===== src/rtl/imem_boot_loader.sv =====
// Boot loader: length-prefixed little-endian byte stream -> 32-bit instruction-memory writes, core held in reset until loaded.
// Optional trailing checksum byte enabled by defining IMEM_LOADER_CSUM_EN.
module imem_boot_loader #(
    parameter int unsigned DEPTH_WORDS = 256,
    parameter logic [31:0] BASE_ADDR   = 32'h0000_0000
) (
    input  logic        clk,
    input  logic        rst,
    input  logic        s_valid,
    input  logic [7:0]  s_data,
    output logic        s_ready,
    output logic        imem_we,
    output logic [31:0] imem_addr,
    output logic [31:0] imem_wdata,
    output logic        core_rst_n,
    output logic        busy,
    output logic        done,
    output logic        err
);

    localparam int unsigned KW = $clog2(DEPTH_WORDS + 1);

`ifdef IMEM_LOADER_CSUM_EN
    typedef enum logic [2:0] {S_HDR0, S_HDR1, S_DATA, S_CSUM, S_DONE, S_ERR} state_t;
    localparam state_t S_END = S_CSUM;
`else
    typedef enum logic [2:0] {S_HDR0, S_HDR1, S_DATA, S_DONE, S_ERR} state_t;
    localparam state_t S_END = S_DONE;
`endif

    state_t          r_state;
    state_t          w_state_nxt;
    logic [15:0]     r_len;
    logic [15:0]     w_len_nxt;
    logic [15:0]     w_len_hdr;
    logic [KW-1:0]   r_word_cnt;
    logic [KW-1:0]   w_word_cnt_nxt;
    logic [1:0]      r_byte_cnt;
    logic [1:0]      w_byte_cnt_nxt;
    logic [23:0]     r_word;
    logic [23:0]     w_word_nxt;
    logic            w_fire;
    logic            w_last;
    logic            w_we_nxt;
    logic            r_s_ready;
    logic            r_we;
    logic [31:0]     r_addr;
    logic [31:0]     r_wdata;
    logic            r_core_rst_n;
    logic            r_busy;
    logic            r_done;
    logic            r_err;
`ifdef IMEM_LOADER_CSUM_EN
    logic [7:0]      r_sum;
    logic [7:0]      w_sum_nxt;
`endif

    assign s_ready    = r_s_ready;
    assign imem_we    = r_we;
    assign imem_addr  = r_addr;
    assign imem_wdata = r_wdata;
    assign core_rst_n = r_core_rst_n;
    assign busy       = r_busy;
    assign done       = r_done;
    assign err        = r_err;

    // State register
    always_ff @(posedge clk) begin
        if (!rst) begin
            r_state <= S_HDR0;
        end else begin
            r_state <= w_state_nxt;
        end
    end

    // Next-state, byte assembly and write-strobe decode
    always_comb begin
        w_state_nxt    = r_state;
        w_len_nxt      = r_len;
        w_word_cnt_nxt = r_word_cnt;
        w_byte_cnt_nxt = r_byte_cnt;
        w_word_nxt     = r_word;
        w_we_nxt       = 1'b0;
        w_fire         = s_valid && r_s_ready;
        w_len_hdr      = {s_data, r_len[7:0]};
        w_last         = (16'(r_word_cnt) == (r_len - 16'd1));
`ifdef IMEM_LOADER_CSUM_EN
        w_sum_nxt      = r_sum;
`endif
        case (r_state)
            S_HDR0: begin
                if (w_fire) begin
                    w_len_nxt   = {8'h00, s_data};
                    w_state_nxt = S_HDR1;
                end
            end
            S_HDR1: begin
                if (w_fire) begin
                    w_len_nxt = w_len_hdr;
                    if (32'(w_len_hdr) > DEPTH_WORDS) begin
                        w_state_nxt = S_ERR;
                    end else if (w_len_hdr == 16'd0) begin
                        w_state_nxt = S_END;
                    end else begin
                        w_state_nxt = S_DATA;
                    end
                end
            end
            S_DATA: begin
                if (w_fire) begin
`ifdef IMEM_LOADER_CSUM_EN
                    w_sum_nxt = r_sum + s_data;
`endif
                    w_byte_cnt_nxt = r_byte_cnt + 2'd1;
                    case (r_byte_cnt)
                        2'd0:    w_word_nxt[7:0]   = s_data;
                        2'd1:    w_word_nxt[15:8]  = s_data;
                        2'd2:    w_word_nxt[23:16] = s_data;
                        default: begin
                            w_we_nxt       = 1'b1;
                            w_word_cnt_nxt = r_word_cnt + KW'(1);
                            if (w_last) begin
                                w_state_nxt = S_END;
                            end
                        end
                    endcase
                end
            end
`ifdef IMEM_LOADER_CSUM_EN
            S_CSUM: begin
                if (w_fire) begin
                    if ((r_sum + s_data) == 8'h00) begin
                        w_state_nxt = S_DONE;
                    end else begin
                        w_state_nxt = S_ERR;
                    end
                end
            end
`endif
            default: ;
        endcase
    end

    // Datapath and registered outputs; core release trails done by one cycle
    always_ff @(posedge clk) begin
        if (!rst) begin
            r_len        <= 16'd0;
            r_word_cnt   <= '0;
            r_byte_cnt   <= 2'd0;
            r_word       <= 24'd0;
            r_s_ready    <= 1'b0;
            r_we         <= 1'b0;
            r_addr       <= BASE_ADDR;
            r_wdata      <= 32'd0;
            r_core_rst_n <= 1'b0;
            r_busy       <= 1'b0;
            r_done       <= 1'b0;
            r_err        <= 1'b0;
`ifdef IMEM_LOADER_CSUM_EN
            r_sum        <= 8'h00;
`endif
        end else begin
            r_len        <= w_len_nxt;
            r_word_cnt   <= w_word_cnt_nxt;
            r_byte_cnt   <= w_byte_cnt_nxt;
            r_word       <= w_word_nxt;
            r_s_ready    <= (w_state_nxt != S_DONE) && (w_state_nxt != S_ERR);
            r_busy       <= (w_state_nxt != S_HDR0) && (w_state_nxt != S_DONE) && (w_state_nxt != S_ERR);
            r_done       <= (w_state_nxt == S_DONE);
            r_err        <= (w_state_nxt == S_ERR);
            r_core_rst_n <= r_done;
            r_we         <= w_we_nxt;
`ifdef IMEM_LOADER_CSUM_EN
            r_sum        <= w_sum_nxt;
`endif
            if (w_we_nxt) begin
                r_addr  <= BASE_ADDR + 32'({r_word_cnt, 2'b00});
                r_wdata <= {s_data, r_word};
            end
        end
    end

endmodule


===== config.mk =====
export PLATFORM = ihp-sg13g2
export DESIGN_NAME = imem_boot_loader
export DESIGN_NICKNAME = d
export VERILOG_FILES = /design/src/rtl/imem_boot_loader.sv
export SDC_FILE = /design/constraint.sdc
export NUM_CORES = 1
export LEC_CHECK = 0
export ABC_AREA = 1
export BUFFER_PORTS_ARGS = -buffer_cell sg13g2_buf_1
export CAP_MARGIN = 20
export CORE_UTILIZATION = 61
export CTS_CLUSTER_DIAMETER = 30
export DETAILED_ROUTE_END_ITERATION = 6
export PLACE_DENSITY_LB_ADDON = 0.12
export SYNTH_ARGS = -nofsm -noshare
export SYNTH_HDL_FRONTEND = slang
export SYNTH_SLANG_ARGS = --single-unit

===== constraint.sdc =====
create_clock -name clk -period 3.2 [get_ports clk]
set_input_delay 0 -clock clk [delete_from_list [all_inputs] [get_ports clk]]
set_output_delay 0 -clock clk [all_outputs]
set_load 0.01 [all_outputs]

===== ihp-sg13g2_excerpts/config.mk =====
# Excerpt of ihp-sg13g2/config.mk
# The design's config.mk overrides what is set with ?=.
export DONT_USE_CELLS += \
sg13g2_lgcp_1 \
sg13g2_sighold \
sg13g2_slgcp_1 \
sg13g2_dfrbp_2
export MIN_ROUTING_LAYER    ?= Metal2
export MAX_ROUTING_LAYER    ?= Metal5

===== ihp-sg13g2_excerpts/tech.lef =====
# Excerpt of ihp-sg13g2/lef/sg13g2_tech.lef
LAYER Metal1
  TYPE ROUTING ;
  DIRECTION HORIZONTAL ;
  PITCH 0.42 ;
  WIDTH 0.16 ;
END Metal1
LAYER Metal2
  TYPE ROUTING ;
  DIRECTION VERTICAL ;
  PITCH 0.48 ;
  WIDTH 0.20 ;
END Metal2
LAYER Metal3
  TYPE ROUTING ;
  DIRECTION HORIZONTAL ;
  PITCH 0.42 ;
  WIDTH 0.20 ;
END Metal3
LAYER Metal4
  TYPE ROUTING ;
  DIRECTION VERTICAL ;
  PITCH 0.48 ;
  WIDTH 0.20 ;
END Metal4
LAYER Metal5
  TYPE ROUTING ;
  DIRECTION HORIZONTAL ;
  PITCH 0.42 ;
  WIDTH 0.20 ;
END Metal5
# Excerpt of ihp-sg13g2/lef/sg13g2_stdcell.lef
SITE CoreSite
  CLASS CORE ;
  SIZE 0.48 BY 3.78 ;
END CoreSite

===== ihp-sg13g2_excerpts/setRC.tcl =====
# Excerpt of ihp-sg13g2/setRC.tcl
# Resistance in kohm and capacitance in pF, per um of wire. Final timing uses extracted values instead.
set_layer_rc -layer Metal2 -resistance 2.53519E-03 -capacitance 1.69121E-04
set_layer_rc -layer Metal3 -resistance 1.54329E-03 -capacitance 1.82832E-04
set_layer_rc -layer Metal4 -resistance 6.31424E-04 -capacitance 1.66454E-04
set_layer_rc -layer Metal5 -resistance 6.84051E-04 -capacitance 8.57431E-05
set_wire_rc -signal -resistance 2.07259E-03 -capacitance 1.73072E-04
set_wire_rc -clock -resistance 2.48603E-03 -capacitance 1.44812E-04

===== ihp-sg13g2_excerpts/cells.lib =====
/* Excerpt of the cell library that the flow read, with its values unchanged. Cells: for some kinds
   of gate, the type with the most total area after synthesis (run 1). It also covers part of the
   worst setup path after synthesis (run 1). Some of that path's arcs have their delay table, with
   only the index points near the path's slews and loads. The other tables are samples, cut to their
   first index points. Everything else is left out. */
/* ihp-sg13g2/lib/sg13g2_stdcell_typ_1p20V_25C.lib */
library (sg13g2_stdcell_typ_1p20V_25C) {
  delay_model : table_lookup;
  capacitive_load_unit (1,pf);
  leakage_power_unit : "1pW";
  time_unit : "1ns";
  voltage_unit : "1V";
  nom_temperature : 25;
  nom_voltage : 1.2;
  operating_conditions (sg13g2_stdcell_typ_1p20V_25C) {
    process : 1;
    temperature : 25;
    voltage : 1.2;
  }
  lu_table_template (TIMING_DELAY_7x7ds1) {
    variable_1 : input_net_transition;
    variable_2 : total_output_net_capacitance;
  }
  power_lut_template (passive_POWER_7x1ds1) {
    variable_1 : input_transition_time;
  }
  cell (sg13g2_a21oi_1) {
    area : 9.072;
    pin (Y) {
      direction : "output";
      function : "!((A1*A2)+B1)";
      timing () {
        related_pin : "A1";
        timing_sense : negative_unate;
        timing_type : combinational;
        cell_rise (TIMING_DELAY_7x7ds1) {
          index_1 ("0.0186, 0.0966");
          index_2 ("0.001, 0.0234, 0.039");
          values ( \
            "0.0469102, 0.178703, 0.268736", \
            "0.0726478, 0.211162, 0.301619" \
          );
        }
      }
    }
    pin (A1) {
      direction : "input";
      capacitance : 0.00301392;
    }
    pin (A2) {
      direction : "input";
      capacitance : 0.00304949;
    }
    pin (B1) {
      direction : "input";
      capacitance : 0.00287829;
    }
  }
  cell (sg13g2_buf_4) {
    area : 14.5152;
    pin (X) {
      direction : "output";
      function : "A";
      timing () {
        related_pin : "A";
        timing_sense : positive_unate;
        timing_type : combinational;
        cell_fall (TIMING_DELAY_7x7ds1) {
          index_1 ("0.0186, 0.0966, 0.174");
          index_2 ("0.001, 0.0936, 0.156");
          values ( \
            "0.0624446, 0.126646, 0.162059", \
            "0.0998451, 0.165055, 0.200625", \
            "0.124525, 0.191821, 0.227359" \
          );
        }
      }
    }
    pin (A) {
      direction : "input";
      capacitance : 0.00370215;
    }
  }
  cell (sg13g2_dfrbpq_1) {
    area : 48.9888;
    cell_leakage_power : 510.516;
    pin (Q) {
      direction : "output";
      function : "IQ";
      timing () {
        related_pin : "CLK";
        timing_sense : non_unate;
        timing_type : rising_edge;
        cell_fall (TIMING_DELAY_7x7ds1) {
          index_1 ("0.0186, 0.0966, 0.174");
          index_2 ("0.001, 0.0234");
          values ( \
            "0.154285, 0.209118", \
            "0.191894, 0.246853", \
            "0.217177, 0.272107" \
          );
        }
      }
    }
    pin (CLK) {
      direction : "input";
      capacitance : 0.00276968;
      internal_power () {
        rise_power (passive_POWER_7x1ds1) {
          index_1 ("0.0186, 0.0966, 0.174");
          values ( \
            "0.0110468, 0.0106605, 0.0106869" \
          );
        }
      }
    }
    pin (D) {
      direction : "input";
      capacitance : 0.00141962;
    }
    pin (RESET_B) {
      direction : "input";
      capacitance : 0.00508666;
    }
    ff (IQ,IQN) {
      clear : "RESET_B'";
      clocked_on : "CLK";
      next_state : "D";
    }
  }
  cell (sg13g2_inv_1) {
    area : 5.4432;
    cell_leakage_power : 63.0032;
    pin (Y) {
      direction : "output";
      function : "!(A)";
    }
    pin (A) {
      direction : "input";
      capacitance : 0.00286745;
    }
  }
  cell (sg13g2_inv_4) {
    area : 10.8864;
    pin (Y) {
      direction : "output";
      function : "!(A)";
      timing () {
        related_pin : "A";
        timing_sense : negative_unate;
        timing_type : combinational;
        cell_fall (TIMING_DELAY_7x7ds1) {
          index_1 ("0.0186, 0.0966, 0.174");
          index_2 ("0.001, 0.0936");
          values ( \
            "0.0162646, 0.0721143", \
            "0.0319803, 0.117677", \
            "0.0399339, 0.151627" \
          );
        }
      }
    }
    pin (A) {
      direction : "input";
      capacitance : 0.0112211;
    }
  }
  cell (sg13g2_nand2_1) {
    area : 7.2576;
    cell_leakage_power : 81.2456;
    pin (Y) {
      direction : "output";
      function : "!(A*B)";
    }
    pin (A) {
      direction : "input";
      capacitance : 0.00288593;
    }
    pin (B) {
      direction : "input";
      capacitance : 0.00297812;
    }
  }
  cell (sg13g2_nand2_2) {
    area : 10.8864;
    pin (Y) {
      direction : "output";
      function : "!(A*B)";
      timing () {
        related_pin : "A";
        timing_sense : negative_unate;
        timing_type : combinational;
        cell_rise (TIMING_DELAY_7x7ds1) {
          index_1 ("0.0186, 0.0966");
          index_2 ("0.001, 0.0468");
          values ( \
            "0.0204448, 0.0866931", \
            "0.0389719, 0.129352" \
          );
        }
      }
    }
    pin (A) {
      direction : "input";
      capacitance : 0.00559162;
    }
    pin (B) {
      direction : "input";
      capacitance : 0.00571313;
    }
  }
  cell (sg13g2_nor2_1) {
    area : 7.2576;
    pin (Y) {
      direction : "output";
      function : "!(A+B)";
      timing () {
        related_pin : "B";
        timing_sense : negative_unate;
        timing_type : combinational;
        cell_rise (TIMING_DELAY_7x7ds1) {
          index_1 ("0.0186, 0.0966");
          index_2 ("0.001, 0.0234");
          values ( \
            "0.0354437, 0.167884", \
            "0.0583183, 0.203188" \
          );
        }
      }
    }
    pin (A) {
      direction : "input";
      capacitance : 0.00304068;
    }
    pin (B) {
      direction : "input";
      capacitance : 0.00291906;
    }
  }
  cell (sg13g2_nor2_2) {
    area : 10.8864;
    pin (Y) {
      direction : "output";
      function : "!(A+B)";
      timing () {
        related_pin : "A";
        timing_sense : negative_unate;
        timing_type : combinational;
        cell_rise (TIMING_DELAY_7x7ds1) {
          index_1 ("0.0186, 0.0966, 0.174");
          index_2 ("0.001, 0.0234");
          values ( \
            "0.0393946, 0.106203", \
            "0.0627281, 0.136898", \
            "0.0745904, 0.16073" \
          );
        }
      }
    }
    pin (A) {
      direction : "input";
      capacitance : 0.00580332;
    }
    pin (B) {
      direction : "input";
      capacitance : 0.00560432;
    }
  }
  cell (sg13g2_o21ai_1) {
    area : 9.072;
    cell_leakage_power : 126.64;
    pin (Y) {
      direction : "output";
      function : "!((A1+A2)*B1)";
    }
    pin (A1) {
      direction : "input";
      capacitance : 0.00337155;
    }
    pin (A2) {
      direction : "input";
      capacitance : 0.0033406;
    }
    pin (B1) {
      direction : "input";
      capacitance : 0.00320963;
    }
  }
}

# Cells and area after synthesis (run 1), for the excerpt's cell types
# synth_cell_usage
lib_cell	n	area_um2
dfrbpq_1	101	4947.9
nand2_1	99	718.5
o21ai_1	66	598.8
inv_1	99	538.9
nor2_1	52	377.4
a21oi_1	37	335.7
nor2_2	7	76.2
nand2_2	5	54.4
buf_4	1	14.5
inv_4	1	10.9
other types (14)	112	1039.7
all cells	580	8712.7

# Worst setup path after synthesis (run 1), arc by arc
# Ideal clock, no wire load.
# synth_path_start
kind	register to register
launch_clk_at_ns	0.0000
# synth_path_arcs
lib_cell	pins	edges	input_slew_ns	load_cap_pF	arc_delay_ns
dfrbpq_1	CLK->Q	rise->fall	0.0000	0.0148	0.1792
nor2_2	A->Y	fall->rise	0.0542	0.0139	0.0903
nand3_1	A->Y	rise->fall	0.0788	0.0036	0.0801
buf_4	A->X	fall->fall	0.0642	0.0168	0.0954
nor3_2	C->Y	fall->rise	0.0294	0.0058	0.0715
nand3_1	A->Y	rise->fall	0.0776	0.0143	0.1492
nand2_1	A->Y	fall->rise	0.1446	0.0058	0.0719
nand2_1	A->Y	rise->fall	0.0574	0.0030	0.0509
a21oi_1	A1->Y	fall->rise	0.0391	0.0091	0.1022
nand4_1	C->Y	rise->fall	0.1058	0.0084	0.1677
buf_8	A->X	fall->fall	0.1327	0.0282	0.1216
nand2_2	A->Y	fall->rise	0.0303	0.0144	0.0436
inv_4	A->Y	rise->fall	0.0440	0.0199	0.0348
nor2_1	B->Y	fall->rise	0.0256	0.0030	0.0495
nor2_1	A->Y	rise->fall	0.0453	0.0014	0.0353
# synth_path_end
t_arrival_ns	1.3432
required_ns	3.0819
slack_ns	1.7387

==> flow_summary.toml, run 1 <==
[route]
metal3_length_um = 6211
drt_wl_total_um = 15510
vias = 3943
avgViaCountPerCell = 5.081
drc = 0
drt_iter0_markers = 267
wl_metal4_um = 651
highest_layer = "Metal5"
ant_nets = 0
wire_per_inst_um = 19.99
dr.pass1.iters = 4
wl_metal2_um = 8645

[global_routing]
antenna_found_initial = 0
grt_pass1_vias = 3907
grt_usage_pct = 9.213
grt_pass1_wl_um = 25160
grt_max_degree = 17
grt_overflow = 0

[floorplan]
die_w_um = 154.5
fp.dieArea_um2 = 23870
num_rows = 31
io_pins = 81
tap_cells = 0
core_area_um2 = 13950
die_y_um = 154.5
start_util_pct = 62.46

[yosys]
synth_compound_area_share_pct = 10.72
synthSimpleGateAreaFrac_pct = 20.51
yosys_warnings = 1
syn_area_per_cell_um2 = 15.02
synth_mux_area_share_pct = 0
yosysSeqAreaShare_pct = 56.79
syn_inst = 580
synth_comb_area_leader = "simple AND/OR/NAND/NOR gates"
syn_area_um2 = 8713
ys_ff_latch = 101
synth-xor-area-share_pct = 0.8330
synth_cell_types = 24

[power]
powerDensity_nw_per_um2 = 247.9
ir_worst_vdd_uv = 3239
p_leak_nw = 264.3
finalPower_mw = 2.580

[placement]
place_inst = 739
port-buffer-count = 57
dp_hpwl_um = 11890
gp_congestion = 0.5163
pre_cts_slack_ns = 1.370

[sta]
slew_headroom_pct = 76.84
fmax_mhz = 539.4
setup_ws_ns = 1.346
worstMarginPinSlew_ns = 0.5807
skew_ns = 0.005508
hold_violations = 0
period_share_pct = 57.93
final_max_slew_viol_count = 0
fin_setup_tns_ns = 0
drv_fanout = 1
rsz0062_at_grt = "no"
holdWs_ns = 0.06733
finalCriticalPeriod_ns = 1.854
setup_viol = 0

[critical_path]
critPathMaxFanout = 8
critPathTopFamily = "simple AND/OR/NAND/NOR gates"
worstSetupPathType = "reg2reg"
worst_ep_required_time_ns = 3.41
cpMaxStageDelayCell = "dfrbpq_1"
slowest_delay_ns = 0.21
worst-path-buf-inv = 1
rrSetupSlack_ns = 1.35
crit_path_cell_trace = "nor2_2, nand3_1, nor3_2, nand3_1, nand2_1, nand3_1, nand2_1, nand3_1, nand4_1, buf_1, nand2_2, nand2_1, nand2_1, nor2b_1"
critPathArrivalTime_ns = 2.07
critPathLaunchType = "register"
endpoint_kind = "register"

[clock_tree]
cts_root_buf = "buf_4"
clockBufferDepth = 2
cts_made_buffers = 17
cts.sinks = 101
clock_latency_ns = 0.34
path_clk_slew_ns = 0.04
cts_tree = "done"
htree_levels = 4
ctsHoldBuffers = 9
cts-resized-gates = 0
postCtsSetupRepairBufs = 0

[finish]
antenna_cells = 0
layout.cells.non_filler = 776
fin_nets = 778
drive_gt1_share_pct = 4.124
layout_commonest_cell = "inv_1"
syn_to_final_growth_pct = 19.45
layout_common_cells = "inv_1 (110), dfrbpq_1 (101), tiehi (101)"

[flow_run]
cap_violations = 0

[status]
status = "complete, but fails checks"
violations = "max-fanout violations"

[hold_path]
hold_path.class = "in2reg"
## cells in the mapped netlist
cell type | n | area, µm²
nor2_1 | 52 | 377.4
inv_4 | 1 | 10.89
tiehi | 1 | 7.258
a21oi_1 | 37 | 335.7
nand3b_1 | 2 | 25.40
nor3_1 | 22 | 199.6
tielo | 1 | 7.258
buf_4 | 1 | 14.52
nand2_1 | 99 | 718.5
xnor2_1 | 3 | 43.55
buf_1 | 43 | 312.1
nor2_2 | 7 | 76.20
buf_2 | 1 | 9.072
nor2b_1 | 3 | 27.22
nor3_2 | 2 | 32.66
nor4_1 | 1 | 10.89
inv_1 | 99 | 538.9
dfrbpq_1 | 101 | 4948
nand3_1 | 22 | 199.6
buf_8 | 3 | 70.76
o21ai_1 | 66 | 598.8
nand2_2 | 5 | 54.43
nand4_1 | 6 | 65.32
xor2_1 | 2 | 29.03
## power by group
group	switching [mW]	total, mW	internal [mW]
registers	0.00981	1.74	1.73
clock network	0.303	0.691	0.387
logic	0.103	0.150	0.0466
total	0.416	2.58	2.16
## layout make-up
cell class | count | area (µm²)
clock buffer | 17 | 391.9
clock inverter | 11 | 59.88
fill | 659 | 3542
inverter | 100 | 549.8
multi-input combinational | 329 | 2794
sequential | 101 | 4948
tie | 124 | 899.9
timing repair buffer | 94 | 763.9
## metrics by stage
stage          utilization, %  area [µm²]
2_1_floorplan               -        9598
3_3_place_gp            70.32        9809
3_5_place_dp            70.32        9809
4_1_cts                 74.61       10410
5_1_grt                 74.61       10410
6_report                74.61       10410
## sequential cells by signal, indices dropped and copies added, names as in the netlist, 2 cells and up
signal and flops:
imem_wdata 32, r_word 24, r_len 16, imem_addr 9, r_word_cnt 9, r_state 3, r_byte_cnt 2
## worst min-delay path, delay by kind of cell
family / cells / cell delay, ns
and+or+nand+nor: 3 / 0.18
AOI/OAI and AO/OA: 1 / 0.13
buffers and inverters: 1 / 0.06
## worst paths after layout
check / from / endpoint / cells after the start
worst min register to register: done / core_rst_n / 2
worst min-delay path: s_valid / r_state[2] / 5
worst max-delay path: r_len[0] / r_len[11] / 14
worst max register to register: r_len[0] / r_len[11] / 14
## cell families after synthesis
logic type	Yosys count
other cells	2
flops	101
compound gates	103
xor+xnor	5
simple gates	221
buf+inv	148
## routing by layer
metal,track usage (%),vias up
Metal1,-,2128
Metal3,13.10,103
Metal5,0,-
Metal4,0.1918,2
Metal2,25.01,1710
(Power assumes the default switching activity.)
==> run 2, diff against run 1 <==
--- a/config.mk
+++ b/config.mk
@@ -8,7 +8,7 @@
 export ABC_AREA = 1
 export BUFFER_PORTS_ARGS = -buffer_cell sg13g2_buf_1
 export CAP_MARGIN = 20
-export CORE_UTILIZATION = 61
+export CORE_UTILIZATION = 51
 export CTS_CLUSTER_DIAMETER = 30
 export DETAILED_ROUTE_END_ITERATION = 6
 export PLACE_DENSITY_LB_ADDON = 0.12
==> constraint.sdc (replaced) <==
create_clock -name clk -period 1.6 [get_ports clk]
set_input_delay 0 -clock clk [delete_from_list [all_inputs] [get_ports clk]]
set_output_delay 0 -clock clk [all_outputs]
set_load 0.01 [all_outputs]
==> run 2 against run 1 <==
Against the previous run: the flow finishes with violations (max-fanout violations, negative setup slack); critical endpoint is now s_ready; largest power group unchanged; non-clock buffer count grew 49; clock power is 100% higher; routed wire length about the same; hold slack worse by 0.025 ns; critical path depth is 4 higher; fmax grew 13%; global-route usage is 1.4 points lower; clock skew shrank 0.0015 ns; via count increased by 1.4%.
==> flow_summary.toml, run 2 (same netlist as run 1, synthesis figures left out) <==
[global_routing]
grt_max_degree = 17
grt_overflow = 0
grt_pass1_wl_um = 24960
grt_pass1_vias = 4019
grt_usage_pct = 7.782
antenna_found_initial = 0

[floorplan]
num_rows = 34
die_w_um = 165.7
io_pins = 81
start_util_pct = 52.12
core_area_um2 = 16720
die_y_um = 165.7
tap_cells = 0
fp.dieArea_um2 = 27460

[route]
wl_metal2_um = 8348
drt_iter0_markers = 232
vias = 3998
metal3_length_um = 6451
drc = 0
wl_metal4_um = 698
avgViaCountPerCell = 4.846
wire_per_inst_um = 18.79
drt_wl_total_um = 15500
dr.pass1.iters = 4
ant_nets = 0

[critical_path]
critPathTopFamily = "simple AND/OR/NAND/NOR gates"
worstSetupPathType = "reg2reg"
endpoint_kind = "register"
worst-path-buf-inv = 4
worst_ep_required_time_ns = 1.82
cpMaxStageDelayCell = "dfrbpq_2"
critPathLaunchType = "register"
critPathMostFrequentCell = "nand2_2"
slowest_delay_ns = 0.19
critPathMaxFanout = 3
crit_path_cell_trace = "nor2_2, nand3_1, buf_1, buf_2, nand2_2, nand2_2, nand2_2, nand2_2, nor2_2, nand3_1, nor2_1, nand3_1, buf_1, buf_2, nand2_2, nand3b_1, nand2_2, nor2_2"
critPathArrivalTime_ns = 1.86

[flow_run]
cap_violations = 0

[clock_tree]
path_clk_slew_ns = 0.04
cts_made_buffers = 17
clockBufferDepth = 2
clock_latency_ns = 0.33
cts_tree = "done"
htree_levels = 4
cts_root_buf = "buf_4"
cts.sinks = 101

[sta]
final_max_slew_viol_count = 0
setup_viol = 11
setup_ws_ns = -0.03933
drv_fanout = 1
finalCriticalPeriod_ns = 1.639
fmax_mhz = 610.0
worstMarginPinSlew_ns = 0.2074
period_share_pct = 102.5
slew_headroom_pct = 91.73
skew_ns = 0.004038
rsz0062_at_grt = "yes"
hold_violations = 0
holdWs_ns = 0.04256

[finish]
largest_reg_flops = 32
drive_gt1_share_pct = 7.636
layout_commonest_cell = "buf_1"
fin_nets = 827
final_util_pct = 64.86
syn_to_final_growth_pct = 24.45
antenna_cells = 0
layout.cells.non_filler = 825
layout_common_cells = "buf_1 (125), inv_1 (109), tiehi (101)"
fill_cells = 901

[power]
powerDensity_nw_per_um2 = 482.4
p_leak_nw = 407.4
ir_worst_vdd_uv = 8968
finalPower_mw = 5.231

[placement]
place_inst = 778
dp_hpwl_um = 12010
pre_cts_slack_ns = -0.1177
gp_congestion = 0.5087
port-buffer-count = 57

[hold_path]
hold_path.class = "in2reg"

[status]
violations = "max-fanout violations, negative setup slack"
status = "complete, but fails checks"
-- run 2: tightest hold or removal path, stage by stage --
cell	delay, ns
buf_1	0.06
buf_1	0.17
inv_1	0.06
a21oi_1	0.05
-- run 2: metrics by stage --
step	area, µm²	setup TNS, ns
final	10840	-0.1783
after global routing	10840	-1.868
after CTS	10690	-0.001974
after detailed placement	10100	-0.6189
after global placement	10100	0
after floorplan	9598	0
-- run 2: final cells by class --
type,instances,area [µm²],share of cell area [%]
sequential,101,4950,45.65
clock inverter,11,59.88,0.5522
multi-input combinational,329,2856,26.34
tie,124,899.9,8.300
timing repair buffer,143,1134,10.46
inverter,100,551.6,5.087
clock buffer,17,391.9,3.614
-- run 2: what timing repair did --
| action | in CTS | in global routing |
|---|---|---|
| setup buffers | 4 | 10 |
| endpoints found under the hold margin | 8 | 0 |
| gates resized for setup | 2 | 21 |
| pin swaps | 0 | 5 |
| setup endpoints to repair | 8 | 14 |
| hold buffers | 6 | 0 |
-- run 2: power breakdown --
part | total (mW) | internal (mW) | switching, mW
registers | 3.47 | 3.46 | 0.0149
logic | 0.363 | 0.133 | 0.230
clock network | 1.39 | 0.775 | 0.618
-- run 2: path summary, 6_finish.rpt --
check / from / to / slack (ns) / cells past startpoint
max: r_len[0] / s_ready / -0.04 / 18
min: s_data[2] / r_word[18] / 0.04 / 4
max reg2reg: r_len[0] / s_ready / -0.04 / 18
min reg2reg: done / core_rst_n / 0.28 / 2
-- run 2: per-layer routing --
layer   GRT usage, %  part of all wire, %  vias up
Metal5             0                    0        -
Metal4             0                  4.5        0
Metal3         11.94                   42       88
Metal2         20.14                   54     1678
Metal1             -                    -     2232
